### config.mk
export PLATFORM = asap7
export DESIGN_NAME = data_count_ctrl
export DESIGN_NICKNAME = d
export VERILOG_FILES = /design/src/rtl/data_count_ctrl.sv
export SDC_FILE = /design/constraint.sdc
export NUM_CORES = 1
export LEC_CHECK = 0
export BUFFER_PORTS_ARGS = -buffer_cell BUFx4_ASAP7_75t_R
export CAP_MARGIN = 20
export CORE_UTILIZATION = 40
export CORNER = BC
export DETAILED_ROUTE_END_ITERATION = 8
export PLACE_DENSITY = 0.73
export SYNTH_ARGS = -nofsm -noshare
export SYNTH_HDL_FRONTEND = slang
export SYNTH_SLANG_ARGS = --single-unit
### constraint.sdc
# times in ps, capacitances in fF
create_clock -name clk -period 305 [get_ports clk]
set_input_delay 61 -clock clk [delete_from_list [all_inputs] [get_ports clk]]
set_output_delay 61 -clock clk [all_outputs]
set_load 1 [all_outputs]
### src/rtl/data_count_ctrl.sv
// Multi-channel terminal counter with a run/done controller.
// Each channel counts enabled increments up to a shared terminal value latched at start,
// and either wraps to zero or stops there. The controller leaves RUN once every channel has
// reached the terminal value.

// One counter channel. Holds the count, the "terminal seen" flag and the terminal pulse.
module data_count_lane #(
  parameter int WIDTH = 3
) (
  input  logic             clk,
  input  logic             rst,
  input  logic             clr_i,
  input  logic             start_i,
  input  logic             run_i,
  input  logic             en_i,
  input  logic [WIDTH-1:0] term_i,
  input  logic             mode_i,
  output logic [WIDTH-1:0] cnt_o,
  output logic             hit_o,
  output logic             tc_o
);
  logic [WIDTH-1:0] cnt_q, cnt_d, nxt;
  logic             hit_q, hit_d, tc_q, tc_d, at_term, accept;

  assign at_term = (cnt_q == term_i);
  // In stop mode an increment arriving at the terminal value is dropped.
  assign accept  = en_i && !(mode_i && at_term);
  // Wrap mode goes from the terminal value back to zero; otherwise add one modulo 2^WIDTH.
  assign nxt     = at_term ? '0 : cnt_q + 1'b1;

  // Next state: clr beats start, and start beats increments.
  always_comb begin
    cnt_d = cnt_q;
    hit_d = hit_q;
    tc_d  = 1'b0;
    if (clr_i || start_i) begin
      cnt_d = '0;
      hit_d = 1'b0;
    end else if (run_i) begin
      if (at_term) hit_d = 1'b1;
      if (accept) begin
        cnt_d = nxt;
        tc_d  = (nxt == term_i);
      end
    end
  end

  // Channel state registers.
  always_ff @(posedge clk or posedge rst) begin
    if (rst) begin
      cnt_q <= '0;
      hit_q <= 1'b0;
      tc_q  <= 1'b0;
    end else begin
      cnt_q <= cnt_d;
      hit_q <= hit_d;
      tc_q  <= tc_d;
    end
  end

  assign cnt_o = cnt_q;
  assign hit_o = hit_q;
  assign tc_o  = tc_q;
endmodule

module data_count_ctrl #(
  parameter int WIDTH = 3,
  parameter int CH    = 2
) (
  input  logic                clk,
  input  logic                rst,
  input  logic                clr_i,
  input  logic                start_i,
  input  logic [CH-1:0]       en_i,
  input  logic [WIDTH-1:0]    term_val_i,
  input  logic                mode_i,
  output logic [CH*WIDTH-1:0] count_o,
  output logic [CH-1:0]       co_o,
  output logic [CH-1:0]       tc_pulse_o,
  output logic                busy_o,
  output logic                done_o
);
  typedef enum logic [1:0] {IDLE, RUN, DONE} state_e;

  state_e                     state_q, state_d;
  logic [WIDTH-1:0]           term_q, term_d;
  logic                       mode_q, mode_d;
  logic [CH-1:0][WIDTH-1:0]   cnt;
  logic [CH-1:0]              hit;
  logic                       run;

  assign run = (state_q == RUN);

  // Next state and terminal/mode latching.
  always_comb begin
    state_d = state_q;
    term_d  = term_q;
    mode_d  = mode_q;
    if (clr_i) begin
      state_d = IDLE;
      term_d  = '0;
      mode_d  = 1'b0;
    end else if (start_i) begin
      state_d = RUN;
      term_d  = term_val_i;
      mode_d  = mode_i;
    end else if (run && (&hit)) begin
      state_d = DONE;
    end
  end

  // Controller registers.
  always_ff @(posedge clk or posedge rst) begin
    if (rst) begin
      state_q <= IDLE;
      term_q  <= '0;
      mode_q  <= 1'b0;
    end else begin
      state_q <= state_d;
      term_q  <= term_d;
      mode_q  <= mode_d;
    end
  end

  for (genvar i = 0; i < CH; i++) begin : g_lane
    data_count_lane #(.WIDTH(WIDTH)) u_lane (
      .clk     (clk),
      .rst     (rst),
      .clr_i   (clr_i),
      .start_i (start_i),
      .run_i   (run),
      .en_i    (en_i[i]),
      .term_i  (term_q),
      .mode_i  (mode_q),
      .cnt_o   (cnt[i]),
      .hit_o   (hit[i]),
      .tc_o    (tc_pulse_o[i])
    );
    // The terminal flag is only meaningful once a run has been started.
    assign co_o[i] = (cnt[i] == term_q) && (state_q != IDLE);
  end

  assign count_o = cnt;
  assign busy_o  = (state_q == RUN);
  assign done_o  = (state_q == DONE);
endmodule

==> results of run 1 <==
## critical path: cells and delay by family, from the launching register on
kind	cells	cell delay [ps]
AO/OA/AOI/OAI	1	12
AND/OR/NAND/NOR	1	31
XOR/XNOR	1	29
buffers and inverters	1	20
flip-flops	1	72
## area by class of cell
class	count	area, sq um	share of cell area (%)
inverter	18	0.860	4.22
tie	16	0.700	3.43
sequential	16	6.07	29.8
clock buffer	4	0.394	1.93
timing repair buffer	21	2.14	10.5
multi-input combinational	84	8.88	43.6
tap	46	1.34	6.58
## per-layer routing
layer	share of wire, %	track usage, %	routed length (um)	up-vias
M7	0	0	0	-
M4	8.3	2.25	26	14
M6	0	0	0	0
M5	2.9	1.61	9	0
M2	35	11.2	110	682
M3	53	12.4	167	62
M1	-	-	-	483
## cells in the final DEF (no fill, tap or decap)
cell                     Yosys  routed
BUFx4_ASAP7_75t_R            0      21
DFFASRHQNx1_ASAP7_75t_R     16      16
TIEHIx1_ASAP7_75t_R          1      16
INVx1_ASAP7_75t_R           13      13
AO21x1_ASAP7_75t_R          11      11
OR3x1_ASAP7_75t_R            9       9
AND3x1_ASAP7_75t_R           9       9
AND2x2_ASAP7_75t_R           7       7
INVx2_ASAP7_75t_R            5       5
AOI21x1_ASAP7_75t_R          5       5
NOR2x1_ASAP7_75t_R           4       4
XOR2x2_ASAP7_75t_R           4       4
OAI21x1_ASAP7_75t_R          4       4
AO32x2_ASAP7_75t_R           4       4
NAND2x1_ASAP7_75t_R          4       4
OA211x2_ASAP7_75t_R          4       4
AO32x1_ASAP7_75t_R           3       3
AND4x2_ASAP7_75t_R           3       3
OA21x2_ASAP7_75t_R           3       3
BUFx2_ASAP7_75t_R            4       3
XOR2x1_ASAP7_75t_R           2       2
OR3x2_ASAP7_75t_R            2       2
XNOR2x2_ASAP7_75t_R          2       2
OR2x2_ASAP7_75t_R            1       1
AO22x1_ASAP7_75t_R           1       1
AND4x1_ASAP7_75t_R           1       1
AO221x1_ASAP7_75t_R          1       1
BUFx8_ASAP7_75t_R            0       1
## registers in the layout, indices dropped and copies added (netlist names)
register and cells:
g_lane.u_lane.cnt_o 6, g_lane.u_lane.hit_o 2, g_lane.u_lane.tc_o 2, mode_q 1, state_q 2, term_q 3
## cells by family (layout without fill, tap and decap cells)
group           count (synthesis)  after routing
compound gates                 36             36
xor+xnor                        8              8
buf+inv                        30             43
flops                          16             16
other cells                     1             16
simple gates                   40             40
## worst max path at each step
stage,startpoint,to,depth (start not counted)
2_1_floorplan,g_lane[0].u_lane.cnt_o[2],co_o[0],3
5_1_grt,term_q[0],co_o[0],4
3_3_place_gp,term_q[0],co_o[0],4
3_5_place_dp,term_q[0],co_o[0],4
4_1_cts,term_q[0],co_o[0],4
6_report,term_q[0],co_o[0],4
## metrics by stage
stage               setup WS [ps]  total power [mW]  instances
finish                       45.1             0.149        205
global route                 39.0             0.154        205
CTS                          45.2             0.150        205
detailed placement           84.0            0.0963        201
global placement             86.5            0.0958        201
floorplan                     121            0.0895        146
## power by group through the flow
stage | Sequential, mW | Clock, mW | Combinational (mW)
6_report | 0.0559 | 0.0543 | 0.0389
5_1_grt | 0.0563 | 0.0568 | 0.0405
4_1_cts | 0.0560 | 0.0547 | 0.0389
3_5_place_dp | 0.0575 | 0 | 0.0388
3_3_place_gp | 0.0574 | 0 | 0.0384
2_1_floorplan | 0.0532 | 0 | 0.0363
==> results.txt, run 1 <==
* Layout cell share with drive strength beyond 1: 37.7%
- First-pass iteration count of the detailed router: 3
- Post-layout nets: 170
- Entering global routing, the biggest net connects 17 pins.
- Reg2Reg Launch Point: term_q[0]
* Clock network fraction of total power: 36.4%
- After detailed routing, the number of remaining DRC violations is 0.
* Post-synthesis async set-or-reset flop share: 100%
* Part of the power in combinational logic: 26.1%
- Critical path startpoint category: flop
* P&R area growth vs syn: 19.8%
- Using the TritonRoute via totals, the vias-per-cell ratio works out to 6.05.
- The core region is 40.2 sq um.
- The synthesized design contains 16 register bits.
- Detailed placement ended at an HPWL of 246 um.
* Final setup violation count: 0
- Tightest hold margin: 42.6 ps
- Number of input and output port buffers inserted: 21
- The detailed router finished its first iteration with 32 violations.
- In this run the power density over the cells is 7320 mW/mm^2.
* Leading register cell type out of synthesis: DFFASRHQNx1_ASAP7_75t_R
- After clock tree synthesis, the clock-pin slew on the worst setup and hold paths is 22 ps.
- At the end of routability-driven placement, the weighted congestion stood at 0.491.
* Instance area at placement: 20.0 sq um
* Combinational family with the most area after synthesis: compound AO/OA/AOI/OAI gates
- After detailed routing, the average wire length per cell comes to 1.53 um.
- The critical path in this run is classified as flop to output pin.
- Y dimension of the die: 8.52 um
- Cell type with the highest aggregate area in the netlist: DFFASRHQNx1_ASAP7_75t_R
- Net switching share of the total power: 33.9%
- Register-to-register setup slack: 115 ps
- Measured against its own limit, the worst slew margin works out to 68.4%.
- The clock passes through at most 2 buffers.
- Worst ir drop on vdd: 1.96 mV
- Delay contributed by the slowest stage of the critical path: 72 ps
- The total count of hold-check failures in the final report is 0.
* Num CTS Buffers: 3
- Worst Clk Skew: 2.22 ps
- Fraction of the cycle the final worst path needs: 85.2%
- The routed layout has 1241 vias.
- The clock drives 16 sinks.
- Kind of capture point of the worst setup path: output pin
- Cell at the root of the clock tree: BUFx2_ASAP7_75t_R
* Final global-route overflow total: 0
- In the post-synthesis netlist, the biggest area contributors are DFFASRHQNx1_ASAP7_75t_R, AO21x1_ASAP7_75t_R, AND3x1_ASAP7_75t_R, OR3x1_ASAP7_75t_R, XOR2x2_ASAP7_75t_R.
- Min Tclk post-route: 260 ps
- After floorplanning, the core was divided into 23 placement rows.
* Leak pwr: 10.6 nW
* Crit path cell chain: XOR2x2, OR3x2, AOI21x1, BUFx4
- # diodes: 0
* Overall die area: 72.6 sq um
* Slowest stage cell, crit path: DFFASRHQNx1_ASAP7_75t_R
- Dominant cell by count in the synthesized netlist: DFFASRHQNx1_ASAP7_75t_R
- Ranked by instance count, the synthesized netlist is headed by DFFASRHQNx1_ASAP7_75t_R, INVx1_ASAP7_75t_R, AO21x1_ASAP7_75t_R.
- After routing, the total negative slack on setup checks comes to 0 ps.
- For this design, the CTS-stage hold fixing added 0 buffers.
- Counting distinct cell types in the post-synthesis netlist gives 29.
- Wire length after detailed routing: 314 um
- Registers are responsible for 37.5% of the overall power.
* Fillers: 220
- Highest achievable clock rate: 3850 MHz
* Unrepaired setup endpoints after global routing: no
* Required time of the critical path: 244 ps
- Clock latency at the later pin of the worst-skew pair: 32 ps
- Slew Viols, Final: 0
- Sequential cell area fraction in the yosys report: 35.6%
* Count of boundary I/O pins: 22
- Outcome: finished clean
- The die is 8.52 um wide.
* Final core utilization: 50.7%
- Reported max-cap violation count: 0
- Synthesis produced a netlist whose cell count is 131.
- Worst min path class: flop to flop
- Reported net switching power: 0.0505 mW
- The first global-routing pass estimated 508 um of wire.
* Post-route cell area: 20.4 sq um
- For the pin with the worst max-slew slack, the measured transition is 101 ps.
- Depth of the worst register-to-register path: 5
- YS warnings: 1
- Share of the synthesized area in compound gates (AO/OA/AOI/OAI): 23.1%
* TritonCTS clock tree: built
* Xor/xnor cell area share of the yosys netlist: 7.71%
- Internal power component: 0.0986 mW
- The number of global-route vias before repair was 1147.
- Summing the areas of all and, or, nand and nor instances in the mapped netlist gives 21.3% of the synthesized area.
- CP arrival: 199 ps
- Each instance of the synthesized netlist takes up on average 0.130 sq um.
- Share of Yosys cell area claimed by the top area cell type: 35.6%
- Critical path peak fanout: 11
* H-tree depth: 1
- The worst hold path terminates at g_lane[1].u_lane.hit_o.
- Share of synthesized cell area in full adder, half adder and majority cells: 0%
- Cell depth of the worst hold path: 1
* Post-synthesis cell area: 17.0 sq um
* Resized Gates After CTS: 0
* Destination of the worst register-to-register timing path: g_lane[0].u_lane.tc_o
- Global routing used 5.68% of the available tracks across all layers.
- The initial utilization of the core area, before any placement, comes to 42.3%.
- The startpoint identified for the worst hold timing path is g_lane[1].u_lane.hit_o.
- Setup repair bufs after CTS: 0
- In this run the remaining antenna-violating nets after routing total 0.
Power figures use the tool's default switching activity.
==> inputs of run 2 (changes only) <==
- PLACE_DENSITY: 0.73 -> default
- PLACE_DENSITY_LB_ADDON: default -> 0.12
==> run 2 against run 1 <==
  * Maximum frequency fell by 0.10%
  * Register-to-register slack improved by 2 ps
  * Design area unchanged
  * Critical path type unchanged
  * Highest routed layer unchanged
  * Flip-flop and latch count unchanged
  * Utilization unchanged
  * Largest cell class unchanged
  * Count of clock-buffer cells in the layout stayed put
  * Die area stayed put
  * Clock skew grew 0.60 ps
==> results.txt, run 2 (synthesized netlist as in run 1, its figures left out) <==
- The number of DRC violations after detailed routing is 0 (unchanged).
* Endpoint of the worst hold path: g_lane[0].u_lane.hit_o
- The HPWL reported at the end of detailed placement was 255 um (+3.5%).
- The wire length of the first global-routing pass was 527 um (+3.7%).
* # diodes: 0 (unchanged)
- The die footprint came to 72.6 sq um (unchanged).
- Accumulated negative setup slack: 0 ps (unchanged)
- Setup repair bufs after CTS: 0 (unchanged)
- Post-route cell area: 20.4 sq um (unchanged)
- STA classifies the critical path startpoint as a flop.
- STA classifies the critical path endpoint as an output pin.
- The post-CTS clock slew at the launch and capture registers of the worst setup and hold paths was 22 ps (about the same).
- Maximum number of pins on one net before global-route repair: 17 (unchanged)
- H-tree depth: 1 (unchanged)
- The total count of hold-check failures in the final report was 0 (unchanged).
- Depth of the worst register-to-register path: 4 (-1)
* Final ANT Viol Nets: 0 (unchanged)
- Outcome: finished clean
- The startpoint identified for the worst hold timing path is g_lane[0].u_lane.hit_o.
- Global router's overall resource usage: 5.96% (+0.27 points)
- The clock sink count came to 16 (unchanged).
- The cell area after placement is 20.0 sq um (unchanged).
* Number of input and output port buffers inserted: 21 (unchanged)
* First-pass iteration count of the detailed router: 2 (-1)
- The vias per cell came to 6.05 (unchanged).
- Final setup violation count: 0 (unchanged)
- The maximum root-to-sink buffer count was 2 (unchanged).
- The number of design-rule violations left by the first detailed-router iteration is 11 (-66%).
- Cell at the root of the clock tree: BUFx2_ASAP7_75t_R
- The layout overhead on the synthesized area came to 19.8% (unchanged).
- The maximum resistive drop on vdd is 2.24 mV (+14%).
- The final hold slack came to 42.3 ps (-0.258 ps).
- Average wire per cell in the routed design: 1.60 um (+4.1%)
* Unrepaired setup endpoints after global routing: no
* Fillers: 231 (+5.0%)
- Layout cell share with drive strength beyond 1: 37.7% (unchanged)
- The total global routing overflow came to 0 (unchanged).
- The biggest fanout along the worst timing path was 11 (unchanged).
* Required time of the critical path: 244 ps (about the same)
- Post-layout nets: 170 (unchanged)
- Std-Cell Core Area: 40.2 sq um (unchanged)
* Slew HR: 67.7% (-0.76 points)
- The min-delay analysis places its worst path in the category flop to flop.
- Min Tclk post-route: 260 ps (+0.268 ps)
* Wire length after detailed routing: 327 um (+4.1%)
* Number of global-route vias before repair: 1165 (+1.6%)
- Hold buffer count at cts: 0 (unchanged)
* Category of the most critical setup path: flop to output pin
- Vias: 1241 (unchanged)
- The number of gates given a new drive strength after cts was 0 (unchanged).
- Slew Viols, Final: 0 (unchanged)
* Initial Utilization: 42.3% (unchanged)
* Num CTS Buffers: 3 (unchanged)
* Destination of the worst register-to-register timing path: g_lane[0].u_lane.cnt_o[1]
* Die X: 8.52 um (unchanged)
* Leak pwr: 10.6 nW (unchanged)
- The final total power was 0.150 mW (+0.42%).
- The power density over the cells was 7350 mW/mm^2 (+0.42%).
- The final clock skew is 2.82 ps (+0.601 ps).
- The die extent in y was 8.52 um (unchanged).
* Most common cell after layout, fill and taps aside: BUFx4_ASAP7_75t_R
* Highest-count cells in the layout ignoring fill and taps: BUFx4_ASAP7_75t_R, DFFASRHQNx1_ASAP7_75t_R, TIEHIx1_ASAP7_75t_R, INVx1_ASAP7_75t_R, AO21x1_ASAP7_75t_R
- The number of placement rows is 23 (unchanged).
* Actual transition at the worst max-transition pin: 103 ps (+2.43 ps)
* Cell depth of the worst hold path: 1 (unchanged)
- The worst-skew pair later-pin latency came to 33 ps (about the same).
- Register-to-register setup slack: 117 ps (+2 ps)
- Highest achievable clock rate: 3840 MHz (-0.10%)
- Flip-flop count of the largest register after layout: 6 (unchanged)
- Fraction of the cycle the final worst path needs: 85.3% (+0.088 points)
- TritonCTS built the clock tree.
* CP arrival: 199 ps (about the same)
* Gpl congestion: 0.476 (-3.1%)
* Reg2Reg Launch Point: term_q[0]
- The number of top-level pins was 22 (unchanged).
- Reported max-cap violation count: 0 (unchanged)
[run 2: cell counts in the layout (fill, tap and decap cells not counted)]
Identical to the previous run, type by type.
[run 2: final cells by class]
| type | instances | area [sq um] | share of cell area, % |
|---|---|---|---|
| clock buffer | 4 | 0.394 | 1.93 |
| inverter | 18 | 0.860 | 4.22 |
| multi-input combinational | 84 | 8.88 | 43.6 |
| sequential | 16 | 6.07 | 29.8 |
| tap | 46 | 1.34 | 6.58 |
| tie | 16 | 0.700 | 3.43 |
| timing repair buffer | 21 | 2.14 | 10.5 |
[run 2: worst max path at each step]
stage / depth (start not counted) / from / slack (ps) / end
after floorplan: 3 / g_lane[0].u_lane.cnt_o[2] / 121 / co_o[0]
after global placement: 4 / term_q[0] / 86 / co_o[1]
after detailed placement: 4 / term_q[0] / 84 / co_o[1]
after CTS: 4 / term_q[0] / 44 / co_o[1]
after global routing: 4 / term_q[0] / 37 / co_o[1]
final: 4 / term_q[0] / 45 / co_o[1]
[run 2: per-stage QoR]
stage,utilization (%),worst slack (ps),instances
finish,50.7,44.9,205
global route,50.7,37.3,205
CTS,50.7,44.5,205
detailed placement,49.7,83.8,201
global placement,49.7,85.8,201
floorplan,-,121,146
[run 2: critical path, cell delays in order, from the launching register on]
cell	delay [ps]
DFFASRHQNx1_ASAP7_75t_R	72
XOR2x1_ASAP7_75t_R	29
OR3x2_ASAP7_75t_R	33
AOI21x1_ASAP7_75t_R	11
BUFx4_ASAP7_75t_R	20
[run 2: routing by layer]
metal | part of all wire [%] | up-vias | wire length (um) | GRT usage, %
M1 | - | 483 | - | -
M4 | 7.6 | 15 | 25 | 2.25
M5 | 3.4 | 0 | 11 | 2.11
M3 | 50 | 56 | 165 | 12.4
M7 | 0 | - | 0 | 0
M2 | 38 | 687 | 125 | 12.3
M6 | 0 | 0 | 0 | 0
[run 2: where the power goes]
group / total, mW / switching [mW] / internal [mW]
logic: 0.0390 / 0.0185 / 0.0205
clock network: 0.0548 / 0.0268 / 0.0280
registers: 0.0559 / 0.00586 / 0.0501
total: 0.150 / 0.0511 / 0.0986
==> inputs of run 3 (changes only) <==
- CORE_UTILIZATION: 40 -> 60
- clock period: 305 -> 300 ps (I/O delays scaled with it)
==> run 3 against run 2 <==
  * Worst hold slack got worse by 0.51 ps
  * Sequential share of layout area grew 0.61 points
  * Global-route usage up 1.6 points
  * Register-to-register slack lost 4 ps
  * Clock power fell by 30%
  * Routed wire length is 8.3% lower
  * Clock skew down 0.84 ps
==> results.txt, run 3 (synthesized netlist as in run 1, its figures left out) <==
- The worst hold path belongs to the class flop to flop.
- The multi-input combinational cell area is 8.88 sq um (unchanged).
- The number of DRC violations after detailed routing was 0 (unchanged).
* Number of standard cells in the layout, taps in and fillers out: 196 (-4.4%)
- Length of routed wiring on M2: 97 um (-22%)
- Post-layout nets: 170 (unchanged)
* # rows: 19 (-17%)
- Die X: 7.33 um (-14%)
- Post-layout total power: 0.135 mW (-10%)
- Startpoint of the worst setup timing path: term_q[0]
- Slowest stage cell, crit path: DFFASRHQNx1_ASAP7_75t_R
* Vias: 1271 (+2.4%)
* Most common cell after layout, fill and taps aside: BUFx4_ASAP7_75t_R
- The fraction of layout cells with a size suffix above 1 came to 37.3% (-0.39 points).
- M3 routed wirelength: 152 um (-7.9%)
- The clock sink count was 16 (unchanged).
- The die footprint came to 53.7 sq um (-26%).
- Maximum number of pins on one net before global-route repair: 17 (unchanged)
- The final number of setup-violating endpoints is 0 (unchanged).
- The maximum root-to-sink buffer count is 2 (unchanged).
- The setup fix buffers added after clock tree synthesis came to 0 (unchanged).
* Y dimension of the die: 7.33 um (-14%)
- Hold buffer count at cts: 0 (unchanged)
* Final global-route overflow total: 0 (unchanged)
- The tree is rooted in a BUFx2_ASAP7_75t_R.
- Num CTS Buffers: 3 (unchanged)
* Crit-path leading delay family: flip-flops
- Based on the critical path, the design can be clocked at up to 3880 MHz.
- The number of pins with negative max-slew slack in the final report came to 0 (unchanged).
- Number of cells after detailed placement: 193 (-4.0%)
- The post-CTS clock slew at the launch and capture registers of the worst setup and hold paths is 20 ps (-3 ps).
* Highest-count cells in the layout ignoring fill and taps: BUFx4_ASAP7_75t_R, DFFASRHQNx1_ASAP7_75t_R, TIEHIx1_ASAP7_75t_R, INVx1_ASAP7_75t_R, AO21x1_ASAP7_75t_R
- The final clock skew came to 1.98 ps (-0.836 ps).
- The buffering stage count on the worst path with inverters included is 1 (unchanged).
* Slew HR: 69.0% (+1.3 points)
- Gpl congestion: 0.509 (+6.8%)
- Delay contributed by the slowest stage of the critical path: 71 ps (about the same)
- The number of design-rule violations left by the first detailed-router iteration is 49 (+38).
- STA classifies the critical path startpoint as a flop.
- The critical path is of the flop to output pin type.
* Final ANT Viol Nets: 0 (unchanged)
- P&R area growth vs syn: 17.4%
- In this run the most critical hold path is launched from g_lane[1].u_lane.hit_o.
- The flip-flop count of the largest register after layout was 6 (unchanged).
- Setup repair after global routing left no endpoint under its margin.
- The number of global-route vias before repair came to 1179 (+1.2%).
- CP arrival: 198 ps (-2 ps)
- The data required time of the critical path is 240 ps (-4 ps).
- Wire length after detailed routing: 300 um (-8.3%)
- The maximum resistive drop on vdd came to 2.86 mV (+27%).
- The flow ran to the end, and the final reports show no timing, DRC or antenna violations.
* Wire length on M4: 40 um (+60%)
* First-pass GRT wire length: 505 um (-4.2%)
- The total of buffers placed on input and output ports was 21 (unchanged).
* Actual transition at the worst max-transition pin: 99.2 ps (-4.26 ps)
* Average wire per cell in the routed design: 1.53 um (-4.0%)
* Reg2Reg Launch Point: term_q[0]
- Routed signal wires occupy layers up through M5.
- Leak pwr: 10.5 nW (-1.4%)
- The number of top-level pins was 22 (unchanged).
- Fillers: 152 (-34%)
- The worst-skew pair later-pin latency was 32 ps (about the same).
- TritonCTS clock tree: built
- The starting density of the core was 62.7% (+20 points).
* Min Tclk post-route: 258 ps
- Of the available clock period, the critical path in the final layout requires 85.8%.
- The placeable core area came to 27.1 sq um (-33%).
- Kind of capture point of the worst setup path: output pin
- The reported max-cap violation count came to 0 (unchanged).
- First-pass iteration count of the detailed router: 5 (+3)
* Power per unit of standard cell area: 6740 mW/mm^2 (-8.3%)
- Final-report hold violation count: 0 (unchanged)
* Global router's overall resource usage: 7.56% (+1.6 points)
* Crit path cell chain: XOR2x1, OR3x2, AOI21x1, BUFx4
- The sum of negative setup slack came to 0 ps (unchanged).
* # diodes: 0 (unchanged)
- H-tree depth: 1 (unchanged)
- Register cell area after layout: 6.07 sq um (unchanged)
- Resized Gates After CTS: 0 (unchanged)
- The HPWL reported at the end of detailed placement is 236 um (-7.3%).
* Critical path peak fanout: 11 (unchanged)
* Routed vias/inst: 6.48 (+7.1%)
run 3: changes by cell type in the layout (fill, tap and decap cells not counted):
cell | before | now
BUFx8_ASAP7_75t_R | 1 | 0
run 3: area by class of cell:
| cell class | instances | share of cell area [%] |
|---|---|---|
| tie cells | 16 | 3.50 |
| clock buffers | 3 | 1.09 |
| repair buffers | 21 | 10.7 |
| well taps | 38 | 5.55 |
| multi-input cells | 84 | 44.5 |
| inverters | 18 | 4.31 |
| flip-flops and latches | 16 | 30.4 |
run 3: layer usage:
layer  global-route usage [%]  vias up
M6                          0        0
M2                       16.4      665
M4                       2.82       17
M7                          0        -
M5                       2.88        0
M1                          -      483
M3                       15.0      106
run 3: path summary, 6_finish.rpt:
path	end	slack [ps]	depth (start not counted)
worst max-delay path	co_o[1]	42	4
worst min-delay path	g_lane[1].u_lane.hit_o	42	1
worst max register to register	g_lane[1].u_lane.cnt_o[1]	114	4
worst min register to register	g_lane[1].u_lane.hit_o	42	1
max in group asynchronous	g_lane[0].u_lane.cnt_o[1]	229	2
min in group asynchronous	g_lane[1].u_lane.cnt_o[1]	52	2
run 3: power by group:
part / switching, mW / internal, mW / total (mW)
Clock: 0.0245 / 0.0137 / 0.0381
Combinational: 0.0187 / 0.0209 / 0.0396
Sequential: 0.00592 / 0.0510 / 0.0569
Total: 0.0491 / 0.0855 / 0.135
run 3: worst register-to-register path, stage delays in order, from the launching register on:
cell,delay (ps)
DFFASRHQNx1_ASAP7_75t_R,71
XOR2x1_ASAP7_75t_R,30
OR3x2_ASAP7_75t_R,33
OAI21x1_ASAP7_75t_R,18
AO32x2_ASAP7_75t_R,24
run 3: through the flow:
stage | setup WS (ps) | instance area, sq um | util (%) | hold slack, ps
6_report | 42.5 | 20.0 | 73.6 | 41.8
5_1_grt | 35.9 | 20.0 | 73.6 | 42.7
4_1_cts | 42.7 | 20.0 | 73.6 | 41.4
3_5_place_dp | 80.5 | 19.8 | 72.8 | 41.4
3_3_place_gp | 83.2 | 19.8 | 72.8 | 40.9
2_1_floorplan | 117 | 17.7 | - | 39.8
